===== config.mk =====
export PLATFORM = ihp-sg13g2
export DESIGN_NAME = vx_commit_arbiter
export DESIGN_NICKNAME = d
export VERILOG_FILES = /design/src/rtl/vx_commit_arbiter.sv
export SDC_FILE = /design/constraint.sdc
export NUM_CORES = 1
export LEC_CHECK = 0
export ABC_AREA = 1
export BUFFER_PORTS_ARGS = -buffer_cell sg13g2_buf_4
export CAP_MARGIN = 10
export CORE_AREA = 18 18 126 236
export DETAILED_ROUTE_END_ITERATION = 10
export DIE_AREA = 0 0 144 254
export PLACE_DENSITY = 0.95
export SLEW_MARGIN = 20
export SYNTH_ARGS = -nofsm -noshare
export SYNTH_HDL_FRONTEND = slang
export SYNTH_SLANG_ARGS = --single-unit

===== constraint.sdc =====
create_clock -name clk -period 2.45 [get_ports clk]
set_input_delay 0.1225 -clock clk [delete_from_list [all_inputs] [get_ports clk]]
set_output_delay 0.1225 -clock clk [all_outputs]
set_load 0.05 [all_outputs]

===== src/rtl/vx_commit_arbiter.sv =====
// Purpose : round-robin arbiter merging NUM_REQS commit streams onto one writeback port,
//           holding the grant on a requester across a multi-beat commit until its eop beat.
// Latency : 1 cycle from request fire to wb_valid; 1 beat/cycle sustained with wb_ready high.
// Backpr. : wb_valid && !wb_ready freezes the output registers, arbiter state and all req_ready.
//
// Ports:
//   clk, reset           clock; asynchronous active-low reset
//   req_valid/ready      per-requester beat handshake (one ready bit high at most)
//   req_wis/rd/eop/data  per-requester beat fields, packed requester-major
//   wb_*                 registered writeback beat; wb_sel names the source requester
//   stall_cycles         wrapping count of cycles with pending requests but no fire
module vx_commit_arbiter #(
  parameter int NUM_REQS = 4,
  parameter int DATAW    = 64,
  parameter int WIS_W    = 2,
  parameter int NR_W     = 6,
  parameter int CTR_W    = 32,
  localparam int SEL_W   = (NUM_REQS > 1) ? $clog2(NUM_REQS) : 1
) (
  input  logic                      clk,
  input  logic                      reset,
  input  logic [NUM_REQS-1:0]       req_valid,
  input  logic [NUM_REQS*WIS_W-1:0] req_wis,
  input  logic [NUM_REQS*NR_W-1:0]  req_rd,
  input  logic [NUM_REQS-1:0]       req_eop,
  input  logic [NUM_REQS*DATAW-1:0] req_data,
  output logic [NUM_REQS-1:0]       req_ready,
  output logic                      wb_valid,
  output logic [WIS_W-1:0]          wb_wis,
  output logic [NR_W-1:0]           wb_rd,
  output logic                      wb_eop,
  output logic [DATAW-1:0]          wb_data,
  output logic [SEL_W-1:0]          wb_sel,
  input  logic                      wb_ready,
  output logic [CTR_W-1:0]          stall_cycles
);

  typedef enum logic {IDLE, LOCKED} state_t;

  state_t           state;
  logic [SEL_W-1:0] rr_ptr;
  logic [SEL_W-1:0] lock_idx;

  logic             load_en;
  logic             grant_vld;
  logic [SEL_W-1:0] grant_idx;
  logic [SEL_W-1:0] grant_next;
  logic             fire;
  logic [WIS_W-1:0] sel_wis;
  logic [NR_W-1:0]  sel_rd;
  logic             sel_eop;
  logic [DATAW-1:0] sel_data;

  assign load_en = !wb_valid || wb_ready;

  // Grant selection. Scanning offsets from high to low lets the smallest
  // offset from rr_ptr overwrite the others, giving rotating priority.
  always_comb begin
    int j;
    j         = 0;
    grant_vld = 1'b0;
    grant_idx = '0;
    if (state == LOCKED) begin
      // Grant stays on the locked requester even across its valid gaps.
      grant_vld = 1'b1;
      grant_idx = lock_idx;
    end else begin
      for (int k = NUM_REQS - 1; k >= 0; k--) begin
        j = int'(rr_ptr) + k;
        if (j >= NUM_REQS) j = j - NUM_REQS;
        if (req_valid[j]) begin
          grant_vld = 1'b1;
          grant_idx = SEL_W'(j);
        end
      end
    end
  end

  // Field mux and ready decode from the granted index.
  always_comb begin
    sel_wis   = '0;
    sel_rd    = '0;
    sel_eop   = 1'b0;
    sel_data  = '0;
    req_ready = '0;
    for (int i = 0; i < NUM_REQS; i++) begin
      if (grant_idx == SEL_W'(i)) begin
        sel_wis  = req_wis[i*WIS_W +: WIS_W];
        sel_rd   = req_rd[i*NR_W +: NR_W];
        sel_eop  = req_eop[i];
        sel_data = req_data[i*DATAW +: DATAW];
      end
      req_ready[i] = load_en && grant_vld && (grant_idx == SEL_W'(i));
    end
  end

  assign fire       = |(req_valid & req_ready);
  assign grant_next = (grant_idx == SEL_W'(NUM_REQS - 1)) ? '0 : grant_idx + 1'b1;

  always_ff @(posedge clk or negedge reset) begin
    if (!reset) begin
      state    <= IDLE;
      rr_ptr   <= '0;
      lock_idx <= '0;
    end else if (fire) begin
      if (sel_eop) begin
        state  <= IDLE;
        rr_ptr <= grant_next;
      end else begin
        state    <= LOCKED;
        lock_idx <= grant_idx;
      end
    end
  end

  always_ff @(posedge clk or negedge reset) begin
    if (!reset) begin
      wb_valid <= 1'b0;
      wb_wis   <= '0;
      wb_rd    <= '0;
      wb_eop   <= 1'b0;
      wb_data  <= '0;
      wb_sel   <= '0;
    end else if (fire) begin
      wb_valid <= 1'b1;
      wb_wis   <= sel_wis;
      wb_rd    <= sel_rd;
      wb_eop   <= sel_eop;
      wb_data  <= sel_data;
      wb_sel   <= grant_idx;
    end else if (wb_ready) begin
      wb_valid <= 1'b0;
    end
  end

  always_ff @(posedge clk or negedge reset) begin
    if (!reset) begin
      stall_cycles <= '0;
    end else if (|req_valid && !fire) begin
      stall_cycles <= stall_cycles + 1'b1;
    end
  end

endmodule


* Word level (Yosys, flattened, before mapping)
Cells that the tools add are included.
** Storage, ports and cells
- Flip-flop bits (word level) :: 113
- Output and inout port bits :: 112
- Logic and storage cells :: 97
** Cells by class
- $add $sub $neg :: 9
- $lt $le $gt $ge :: 8
- Equality and inequality tests :: 3
- Multiplexer cells :: 50
- Bitwise operators :: 2
- Reductions and logical operators :: 15
** Operators by type and width (count)
- $mux 32 :: 8
- $mux 64 :: 4
- $lt 32x4->1 const B :: 4
- $add 32x1->32 const B :: 1
- $mux 6 :: 4
- $mux 1 :: 20
- $mux 2 :: 10
- $sub 3x3->4 const B :: 3
- $ge 3x3->1 const B :: 3
- $bmux 1 s2 :: 4
- $reduce_or 4->1 :: 2
- $add 2x2->3 const B :: 2
- $logic_and 1x1->1 :: 6
- $and 4x4->4 :: 1
- $eq 2x2->1 const B :: 2
- $reduce_and 2->1 :: 2
- $sub 2x3->4 const B :: 1
- $add 2x1->3 const B :: 1
- $ge 2x3->1 const B :: 1
- $add 2x1->2 const B :: 1
- $eq 2x1->1 const B :: 1
- $logic_not 1->1 :: 2
- $logic_not 2->1 :: 1
- $reduce_bool 2->1 :: 1
- 2 further kinds :: 2

* Longest topological paths before layout
Gate-level depths: netlist of run 1.
- Word-level depth :: 19
- Gate-level depth with buffers :: 19
- Mapped depth without buffers :: 17

* Least setup slack after synthesis of run 1
OpenSTA, ideal clock, no wires.
- Path kind :: reg-to-reg
- From :: register stall_cycles[0]
- To :: register stall_cycles[27]
- Setup time :: 125 ps
- Arrival time :: 1558 ps
- Required time :: 2325 ps
- Setup slack :: 767 ps
- Stages on the path, launching flop included :: 14
- Buffers on the path :: 0
- Clock period less this slack :: 1683 ps
- Cells stage by stage :: dfrbpq_1 nand3_1 nor2_2 inv_2 nor2_2 nand4_1 nor3_2 nand4_1 nor3_2 nand2_2 nor2_2 nand2b_2 nor2_2 xnor2_1
** Between the ends
- Word-level cells in the longest chain between the ends :: 1
** Ends and longest elaborated chain
- from (decl) :: RTL line 35 : output logic [CTR_W-1:0] stall_cycles
- from (signal assigned) :: RTL line 140 : stall_cycles <= stall_cycles + 1'b1;
- $add 32x1->32 :: RTL line 140
Every way passes these cells.
A chain may end at the register's enable or synchronous reset.

* Final worst setup path of run 1
- From :: register rr_ptr[0]
- To :: register wb_data[47]
** Between the ends
- Word-level cells in the longest chain between the ends :: 17
** Ends and longest elaborated chain
- from (decl) :: RTL line 41 : logic [SEL_W-1:0] rr_ptr;
- from (signal assigned) :: RTL line 108 : rr_ptr <= grant_next;
- $add 2x2->3 :: RTL line 69 : j = int'(rr_ptr) + k;
- $sub 3x3->4 or $ge 3x3->1 (tied branches) :: RTL line 70 : if (j >= NUM_REQS) j = j - NUM_REQS;
- $mux 32 :: RTL line 70
- $mux 32 :: RTL line 63 : if (state == LOCKED) begin
- $bmux 1 s2 :: RTL line 71 : if (req_valid[j]) begin
- $mux 1 (implied by the code) (2 in a row) :: RTL line 71
- $mux 2 (4 in a row) :: RTL line 71
- $mux 2 :: RTL line 63
- $logic_not 2->1 :: RTL line 87, 93
- $mux 64 (4 in a row) :: RTL line 87 : if (grant_idx == SEL_W'(i)) begin
- to (signal assigned) :: RTL line 129 : wb_data <= sel_data;
- to (decl) :: RTL line 32 : output logic [DATAW-1:0] wb_data,
Parallel ways exist; a longest one is shown, timed or not. The select of a mux whose other input is x is not followed.

==> metrics.md, run 1 <==
| Metric | Value |
|---|---|
| Outcome | complete, but fails checks |
| Failing checks | max-fanout violations |
| Commonest cells after routing, fill and taps aside | buf_4 (410), a22oi_1 (145), dfrbpq_1 (113) |
| Synth area leader | dfrbpq_1 |
| TAP cells | 0 |
| Sequential element share of the synthesized area | 48.61% |
| Mapped Area | 11390 um2 |
| Net count, final | 1524 |
| H-tree levels | 5 |
| GR Overflow Total | 0 |
| Yosys reg bits | 113 |
| Placer Congestion | 0.6653 |
| Synth top area share | roughly half |
| Sink Count | about 110 |
| WS Path Type | reg -> reg |
| Hold Crit Depth | 4 |
| Setup Viol. Count Final | 0 |
| Vias in the first global route | about 8000 |
| Die X-Extent | 144 um |
| Area Growth Syn to Fin | 69.33% |
| Metal4 usage | 1.648% |
| Clock tree buffer depth | 3 |
| Core Region | 23170 um2 |
| CP Launch Type | flop |
| Initial antenna violation count | 0 |
| HPWL after DPL | roughly 36 mm |
| Pins over their fanout limit | 1 |
| IO Pins | 411 |
| Diodes inserted | 0 |
| Gr busiest metal | Metal2 |
| Max Fclk | 424.0 MHz |
| Buffers on Ports | ~400 |
| Worst min path class | in -> reg |
| Metal2 GRT Util | a little over a third |
| Clk slew on worst S/H paths | 0.02 ns |
| Vias per cell | about 6.7 |
| Slew headroom | 89.25% |
| Fin crit share | 96.26% |
| Largest net degree at the start of global routing | 17 |
| Worst Path Max Fanout | 8 |
| Layout cell share with drive strength beyond 1 | 40.95% |
| Worst-Margin Slew | 0.2697 ns |
| Final ANT Viol Nets | 0 |
| Routed WL | between 40 and 50 mm |
| R2R cell count | 16 |
| CTS Root Cell | buf_8 |
| Leak | 479.6 nW |
| Post-layout min period | 2.358 ns |
| Clock latency on the worst-skew pair | 0.37 ns |
| Unique cell type count in the Yosys netlist | 27 |
| Worst Path Required | 2.69 ns |
| Metal3 Track Usage GR | 27.83% |
| Max cap viols | 0 |
| Yosys warns | 1 |
| CTS tree | done |
| PwrDens | 723.8 nW/um2 |
| Die span in y | ~250 um |
| Syn_nets | about 1000 |
| Max-slew violations | 0 |
| GRT Resource Usage Total | ~16% |
| Starting Density | 49.19% |
| 1st-iter DRT viols | approximately 740 |
| Vias | 8294 |
| Final setup TNS | 0 ns |
| CTS Buf Count | 49 |
| Site row count | 57 |
| DRT Pass-1 Iters | 5 |
| First-pass GRT wire length | 64.98 mm |
| Crit path arrival time | 2.60 ns |
| Maximum vdd drop | 17350 uV |
| Final setup skew | approximately 0.015 ns |
| Area contributors post-synth | dfrbpq_1 (49%), a22oi_1 (14%), a21o_1 (8.3%), a21oi_1 (6.7%), nand2_1 (3.5%) |
| Hold Slack | 0.06883 ns |
| Number of remaining DRC errors | 0 |
| Syn avg cell area | around 16 um2 |
| Die area | 36580 um2 |
| Fin. Hold Viols | 0 |
| Routed length per instance | 36.22 um |
| Crit. End Element | flop |
| Post-synthesis instance total | approximately 700 |
| Commonest non-fill, non-tap cell in the layout | buf_4 |
## critical path: stages (launching register included)
cell	delay [ns]
dfrbpq_1	0.27
buf_1	0.17
xnor2_1	0.12
nand2_1	0.09
nand3_1	0.07
nand2_1	0.05
nand2_1	0.06
nand2_1	0.06
nand2_1	0.05
nand2_1	0.16
nor2_1	0.22
buf_2	0.20
buf_1	0.16
buf_1	0.17
a22oi_1	0.14
a21oi_1	0.14
a21o_1	0.10
## registers in the layout (all words and copies together) (netlist names)
name,count
rr_ptr,2
wb_data,64
state,1
wb_sel,2
wb_eop,1
wb_valid,1
stall_cycles,32
wb_rd,6
lock_idx,2
wb_wis,2
## Yosys cell counts, drive strengths merged
master,n
buf,54
o21ai,15
nand4,10
dfrbpq,113
a21oi,84
nand3,12
nand2b,6
nand3b,1
a22oi,145
a21o,74
nor2b,7
xor2,8
nor2,45
inv,47
xnor2,11
nor3,9
nand2,63
## cell type report
cell class	count	area [um2]
clock buffers	49	1504
clock inverters	15	81.65
fillers	739	3872
inverters	47	264.9
multi-input cells	490	5022
flip-flops and latches	113	5536
repair buffers	524	6886
## final timing paths
check | end | slack (ns) | startpoint
max in group asynchronous | stall_cycles[22] | 1.29 | reset
min | wb_data[35] | 0.07 | req_data[163]
min reg2reg | stall_cycles[21] | 0.31 | stall_cycles[21]
max | wb_data[47] | 0.09 | rr_ptr[0]
min in group asynchronous | stall_cycles[5] | 0.35 | reset
max reg2reg | wb_data[47] | 0.09 | rr_ptr[0]
## report_power, final
part           internal [W]  switching (W)
logic               0.00263        0.00458
registers           0.00368       0.000341
clock network       0.00195       0.000787
## stage by stage
step,power (W),cell area [um2],std cells,worst slack [ns],utilization (%)
after global placement,0.01054,17630,1166,0.4245,76.10
after floorplan,0.008368,11390,704,0.7672,-
after detailed placement,0.01083,17630,1166,0.2523,76.10
after CTS,0.01373,19250,1232,0.1314,83.08
final,0.01396,19290,1238,0.09167,83.29
after global routing,0.01451,19290,1238,-0.03160,83.29
## metal layers
metal / routed length (um) / part of all wire, % / vias up
Metal1: - / - / 3723
Metal2: 18580 / 41 / 3982
Metal3: 22650 / 51 / 553
Metal4: 3299 / 7.4 / 36
Metal5: 313 / 0.70 / -
## cells by family after synthesis
| kind of cell | synth area share [%] |
|---|---|
| AO/OA/AOI/OAI | 29.95 |
| XOR/XNOR | 2.422 |
| buffers and inverters | 7.376 |
| flip-flops | 48.61 |
| AND/OR/NAND/NOR | 11.65 |
## repair_timing
| item | CTS | global route |
|---|---|---|
| setup buffers | 0 | 6 |
| gates resized for setup | 0 | 1 |
| setup endpoints to repair | 0 | 39 |
| hold buffers | 2 | 0 |
| endpoints found under the hold margin | 6 | 0 |
Power figures use the tool's default switching activity.
==> run 2, diff against run 1 <==
--- a/config.mk
+++ b/config.mk
@@ -7,10 +7,9 @@
 export LEC_CHECK = 0
 export ABC_AREA = 1
 export BUFFER_PORTS_ARGS = -buffer_cell sg13g2_buf_4
-export CAP_MARGIN = 10
-export CORE_AREA = 18 18 126 236
+export CORE_AREA = 20 20 128 238
 export DETAILED_ROUTE_END_ITERATION = 10
-export DIE_AREA = 0 0 144 254
+export DIE_AREA = 0 0 148 258
 export PLACE_DENSITY = 0.95
 export SLEW_MARGIN = 20
 export SYNTH_ARGS = -nofsm -noshare
==> metrics.md, run 2 (synthesis gave the netlist of run 1 again) <==
| Metric | Value |
|---|---|
| Outcome | complete, but fails checks (unchanged) |
| Failing checks | max-fanout violations (unchanged) |
| Area Growth Syn to Fin | 69.08% (was 69.33%) |
| Most flops, register | wb_data (unchanged) |
| WS Path Type | reg -> out (was reg -> reg) |
| R2r setup slk | 0.22 ns (was 0.09 ns) |
| Vias | 8380 (was 8294) |
| Fillers | 742 (was 739) |
| Routed length per instance | 39.23 um (was 36.22 um) |
| Max-slew violations | 0 (unchanged) |
| Number of remaining DRC errors | 0 (unchanged) |
| Clock tree buffer depth | 3 (unchanged) |
| Worst-Margin Slew | 0.2491 ns (was 0.2697 ns) |
| Max Fclk | 446.0 MHz (was 424.0 MHz) |
| Final ANT Viol Nets | 0 (unchanged) |
| RR Startpoint | rr_ptr[0] (unchanged) |
| H-tree levels | 5 (unchanged) |
| Vias per cell | 6.753 (was 6.700) |
| Worst Path Max Fanout | 7 (was 8) |
| Placed inst area | 17650 um2 (was 17630 um2) |
| Clk slew on worst S/H paths | 0.02 ns (about the same) |
| Site row count | 56 (was 57) |
| CTS Root Cell | buf_8 (unchanged) |
| Die area | 38180 um2 (was 36580 um2) |
| Crit. End Element | output port (was flop) |
| DRT Pass-1 Iters | 4 (was 5) |
| R2R cell count | 13 (was 16) |
| Setup Viol. Count Final | 0 (unchanged) |
| 1st-iter DRT viols | 1025 (was 736) |
| Final setup skew | 0.004537 ns (was 0.01499 ns) |
| Max cap viols | 0 (unchanged) |
| Die X-Extent | 148 um (was 144 um) |
| CTS tree | done (unchanged) |
| Fin. Hold Viols | 0 (unchanged) |
| Worst Path Required | 2.33 ns (was 2.69 ns) |
| Maximum vdd drop | 11390 uV (was 17350 uV) |
| Final instance area | 19270 um2 (was 19290 um2) |
| Initial antenna violation count | 0 (unchanged) |
| Reg2reg end | wb_data[29] (was wb_data[47]) |
| Commonest non-fill, non-tap cell in the layout | buf_4 (unchanged) |
| Fin crit share | 91.51% (was 96.26%) |
| Post-layout min period | 2.242 ns (was 2.358 ns) |
| IO Pins | 411 (unchanged) |
| CTS Buf Count | 49 (unchanged) |
| Buffers on Ports | 410 (unchanged) |
| Slew headroom | 90.06% (was 89.25%) |
| Layout cell share with drive strength beyond 1 | 40.37% (was 40.95%) |
| Vias in the first global route | 7998 (was 8118) |
| Crit path arrival time | 2.12 ns (was 2.60 ns) |
| Core Region | 22760 um2 (was 23170 um2) |
| Sink Count | 113 (unchanged) |
| Leak | 449.9 nW (was 479.6 nW) |
| Worst Hold End | wb_valid (was wb_data[35]) |
| PwrDens | 724.0 nW/um2 (was 723.8 nW/um2) |
| CP Launch Type | flop (unchanged) |
| Hold_sp | wb_ready (was req_data[163]) |
| Worst min path class | in -> reg (unchanged) |
| Routed WL | 48.69 mm (was 44.85 mm) |
| Commonest cells after routing, fill and taps aside | buf_4 (410), a22oi_1 (145), dfrbpq_1 (113) (unchanged) |
| GRT Resource Usage Total | 17.14% (was 16.20%) |
| Starting Density | 50.06% (was 49.19%) |
| Unrepaired setup endpoints after global routing | false |
| Clock latency on the worst-skew pair | 0.36 ns (was 0.37 ns) |
| Placer Congestion | 0.7070 (was 0.6653) |
| Net count, final | 1527 (was 1524) |
| Hold Crit Depth | 3 (was 4) |
| Max reg flops | 64 (unchanged) |
| Die span in y | 258 um (was 254 um) |
| HPWL after DPL | 38.57 mm (was 35.53 mm) |
| Diodes inserted | 0 (unchanged) |
| TAP cells | 0 (unchanged) |
| Final setup TNS | 0 ns (unchanged) |
| Pins over their fanout limit | 1 (unchanged) |
| Top Registers | wb_data x64, stall_cycles x32, wb_rd x6 (unchanged) |
| Largest net degree at the start of global routing | 17 (unchanged) |
| First-pass GRT wire length | 68.79 mm (was 64.98 mm) |
| Final core utilization | 84.65% (was 83.29%) |
| GR Overflow Total | 0 (unchanged) |
## run 2: how the worst max path moves through the flow
| stage | from | to | slack, ns | cells past startpoint |
|---|---|---|---|---|
| after global routing | rr_ptr[0] | req_ready[1] | 0.01 | 13 |
| after global placement | rr_ptr[0] | wb_data[7] | 0.33 | 18 |
| after CTS | rr_ptr[0] | stall_cycles[25] | 0.12 | 18 |
| final | rr_ptr[0] | req_ready[1] | 0.21 | 13 |
| after detailed placement | rr_ptr[0] | stall_cycles[21] | 0.17 | 18 |
| after floorplan | stall_cycles[0] | stall_cycles[27] | 0.77 | 13 |
## run 2: metrics by stage
step | std cells | worst slack (ns) | total power [W] | hold slack (ns)
floorplan | 704 | 0.7672 | 0.008368 | 0.2195
global placement | 1173 | 0.3308 | 0.01068 | 0.2919
detailed placement | 1174 | 0.1678 | 0.01091 | 0.2852
CTS | 1239 | 0.1195 | 0.01381 | 0.008710
global route | 1241 | 0.009535 | 0.01455 | 0.006527
finish | 1241 | 0.2080 | 0.01395 | 0.03091
## run 2: cell type report
cell class / count / area [um2] / area share [%]
repair buffers: 527 / 6860 / 35.61
flip-flops and latches: 113 / 5536 / 28.73
multi-input cells: 490 / 5019 / 26.05
clock buffers: 49 / 1504 / 7.808
inverters: 47 / 264.9 / 1.375
clock inverters: 15 / 81.65 / 0.4238
## run 2: repair_timing
action / 4_1_cts / 5_1_grt
setup endpoints to repair: 0 / 9
gates resized for setup: 0 / 0
endpoints found under the hold margin: 1 / 0
hold buffers: 1 / 0
setup buffers: 0 / 2
## run 2: power breakdown
part	internal, W	total [W]	switching, W
registers	0.00368	0.00403	0.000350
logic	0.00261	0.00718	0.00458
clock network	0.00195	0.00274	0.000786
total	0.00824	0.0139	0.00571
## run 2: metal layers
layer	vias to the layer above	GRT usage [%]	routed length, um
Metal1	3715	-	-
Metal4	8	4.589	6150
Metal2	3967	44.96	23320
Metal3	690	22.40	19210
Metal5	-	0	12
## run 2: critical path: stages (launching register included)
cell and delay (ns):
dfrbpq_1 0.26, buf_1 0.17, nand2_1 0.08, nand2_1 0.06, inv_1 0.04, o21ai_1 0.11, nand3_1 0.12, nand3_1 0.08
nand2_2 0.12, nor2_1 0.21, buf_2 0.22, inv_1 0.08, nor2_1 0.07, buf_4 0.14
==> run 3, diff against run 2 <==
--- a/config.mk
+++ b/config.mk
@@ -6,11 +6,11 @@
 export NUM_CORES = 1
 export LEC_CHECK = 0
 export ABC_AREA = 1
-export BUFFER_PORTS_ARGS = -buffer_cell sg13g2_buf_4
 export CORE_AREA = 20 20 128 238
 export DETAILED_ROUTE_END_ITERATION = 10
 export DIE_AREA = 0 0 148 258
-export PLACE_DENSITY = 0.95
+export DONT_BUFFER_PORTS = 1
+export PLACE_DENSITY = 0.76
 export SLEW_MARGIN = 20
 export SYNTH_ARGS = -nofsm -noshare
 export SYNTH_HDL_FRONTEND = slang
==> metrics.md, run 3 (synthesis gave the netlist of run 1 again) <==
| Metric | Value |
|---|---|
| Outcome | complete, but fails checks (unchanged) |
| Failing checks | max-fanout violations (unchanged) |
| DRT Pass-1 Iters | 5 (was 4) |
| Clock tree buffer depth | 3 (unchanged) |
| Wl on Metal2 | 19.42 mm (was 23.32 mm) |
| Setup Viol. Count Final | 0 (unchanged) |
| Die area | 38180 um2 (unchanged) |
| Worst Setup EP | wb_data[20] (was req_ready[1]) |
| Vias in the first global route | 6910 (was 7998) |
| Vias per cell | 7.612 (was 6.753) |
| Routed WL | 44.32 mm (was 48.69 mm) |
| Top Registers | wb_data x64, stall_cycles x32, wb_rd x6 (unchanged) |
| Final cell count without fillers | 995 (was 1241) |
| Die span in y | 258 um (unchanged) |
| Max reg flops | 64 (unchanged) |
| Crit path from | rr_ptr[0] (unchanged) |
| Site row count | 56 (unchanged) |
| Cells after DPL | 747 (was 1174) |
| Metal3 Track Usage GR | 21.66% (was 22.40%) |
| IO Pins | 411 (unchanged) |
| Commonest cells after routing, fill and taps aside | dlygate4sd3_1 (166), a22oi_1 (145), dfrbpq_1 (112) (was buf_4 (410), a22oi_1 (145), dfrbpq_1 (113)) |
| Starting Density | 50.06% (unchanged) |
| Final ANT Viol Nets | 0 (unchanged) |
| Final setup skew | 0.006840 ns (was 0.004537 ns) |
| Core Region | 22760 um2 (unchanged) |
| Reg2reg end | wb_data[20] (was wb_data[29]) |
| Clk slew on worst S/H paths | 0.02 ns (about the same) |
| Die X-Extent | 148 um (unchanged) |
| Most flops, register | wb_data (unchanged) |
| Net count, final | 1281 (was 1527) |
| Slew headroom | 86.67% (was 90.06%) |
| Worst Path Required | 2.69 ns (was 2.33 ns) |
| CP Launch Type | flop (unchanged) |
| Metal4 Wirelength | 5.481 mm (was 6.150 mm) |
| CTS tree | done (unchanged) |
| Most common cell on crit path | nand2_1 |
| Metal2 GRT Util | 36.20% (was 44.96%) |
| Largest net degree at the start of global routing | 75 (was 17) |
| CTS Buf Count | 49 (unchanged) |
| Crit-path max cell delay | 0.41 ns (was 0.26 ns) |
| Number of remaining DRC errors | 0 (unchanged) |
| Crit. End Element | flop (was output port) |
| Diodes inserted | 0 (unchanged) |
| Worst min path class | in -> reg (unchanged) |
| Worst-Margin Slew | 0.3343 ns (was 0.2491 ns) |
| GR Overflow Total | 0 (unchanged) |
| HPWL after DPL | 27.50 mm (was 38.57 mm) |
| GRT Resource Usage Total | 14.83% (was 17.14%) |
| WS Path Type | reg -> reg (was reg -> out) |
| Metal4 usage | 3.664% (was 4.589%) |
| WL Metal3 | 19.34 mm (was 19.21 mm) |
| Clock latency on the worst-skew pair | 0.37 ns (was 0.36 ns) |
| Crit-path cells | inv_4, nand2_1, nand2_1, nand2_1, nand3_1, nand2_1, nand2_1, nand3_1, nand2_2, nor2_2, buf_2, buf_2, buf_1, a22oi_1, dlygate4sd3_1, a21oi_1, a21o_1 (was buf_1, nand2_1, nand2_1, inv_1, o21ai_1, nand3_1, nand3_1, nand2_2, nor2_1, buf_2, inv_1, nor2_1, buf_4) |
| Post-layout min period | 2.361 ns (was 2.242 ns) |
| Max Fclk | 423.6 MHz (was 446.0 MHz) |
| Commonest non-fill, non-tap cell in the layout | dlygate4sd3_1 (was buf_4) |
| Layout cell share with drive strength beyond 1 | 11.56% (was 40.37%) |
| Final instance area | 16170 um2 (was 19270 um2) |
| TAP cells | 0 (unchanged) |
| Worst Path Max Fanout | 7 (unchanged) |
| Hold Slack | 0.01760 ns (was 0.03091 ns) |
| Area Growth Syn to Fin | 41.91% (was 69.08%) |
| Placed inst area | 11670 um2 (was 17650 um2) |
| Vias | 7574 (was 8380) |
| Final setup TNS | 0 ns (unchanged) |
| First-pass GRT wire length | 59.94 mm (was 68.79 mm) |
| Gr busiest metal | Metal2 (unchanged) |
| R2R cell count | 17 (was 13) |
| Buffers on Ports | 0 (was 410) |
| Routed length per instance | 44.54 um (was 39.23 um) |
| CTS Root Cell | buf_8 (unchanged) |
| CP top delay family | buffers and inverters (was simple AND/OR/NAND/NOR gates) |
| CP max stage cell | dlygate4sd3_1 (was dfrbpq_1) |
| RR Startpoint | rr_ptr[0] (unchanged) |
| Fin. Hold Viols | 0 (unchanged) |
| Crit path arrival time | 2.60 ns (was 2.12 ns) |
| Max cap viols | 0 (unchanged) |
| Sink Count | 113 (unchanged) |
| Fin crit share | 96.36% (was 91.51%) |
| Initial antenna violation count | 0 (unchanged) |
| 1st-iter DRT viols | 742 (was 1025) |
| Placer Congestion | 0.7099 (was 0.7070) |
| Hold Crit Depth | 3 (unchanged) |
| Pins over their fanout limit | 1 (unchanged) |
| Max-slew violations | 0 (unchanged) |
| H-tree levels | 5 (unchanged) |
| Stages on worst setup path | 17 (was 13) |
| R2r setup slk | 0.09 ns (was 0.22 ns) |
| Buf/Inv on CP | 5 (unchanged) |
-- run 3: cell count changes in the layout (fill, tap and decap cells not counted), sizes merged --
cell / before / now
buf: 575 / 164
dlygate4sd3: 1 / 166
-- run 3: timing repair --
item                                   CTS  global route
setup endpoints to repair                1            59
setup buffers                            0             1
pin swaps                                0             3
endpoints found under the hold margin  139             2
resized for setup                        1            19
hold buffers                           163             3
-- run 3: worst register-to-register path: stages (launching register included) --
cell           delay (ns)
dfrbpq_2             0.23
inv_4                0.05
nand2_1              0.05
nand2_1              0.10
nand2_1              0.08
nand3_1              0.12
nand2_1              0.06
nand2_1              0.08
nand3_1              0.07
nand2_2              0.13
nor2_2               0.12
buf_2                0.12
buf_2                0.15
buf_1                0.15
a22oi_1              0.11
dlygate4sd3_1        0.41
a21oi_1              0.11
a21o_1               0.11
-- run 3: layer usage --
layer / vias up / part of all wire [%]
Metal3: 717 / 44
Metal4: 22 / 12
Metal2: 3610 / 44
Metal1: 3225 / -
Metal5: - / 0.16
-- run 3: worst min path at each step --
stage                       start          endpoint  slack [ns]
finish               req_data[69]        wb_data[5]        0.02
global route         req_data[71]        wb_data[7]       0.001
CTS                 req_data[125]       wb_data[61]       -0.02
detailed placement          reset  stall_cycles[15]        0.26
global placement            reset  stall_cycles[15]        0.26
floorplan                   reset       lock_idx[0]        0.22
-- run 3: final cells by class --
type                       instances  area [um2]
clock inverter                    15       81.65
clock buffer                      49        1504
multi-input combinational        490        5033
inverter                          47       266.7
sequential                       113        5538
fill                             849        6590
timing repair buffer             281        3747
-- run 3: stage by stage --
| stage | utilization [%] | worst slack [ns] |
|---|---|---|
| after floorplan | - | 0.7672 |
| after global placement | 51.28 | 0.3341 |
| after detailed placement | 51.28 | 0.1727 |
| after CTS | 69.95 | 0.01707 |
| after global routing | 71.05 | -0.02280 |
| final | 71.05 | 0.08916 |
Power of run 3 is left out: the tool's default activity adds up to more than one toggle a clock period on the data nets, which glitch-free logic cannot reach.
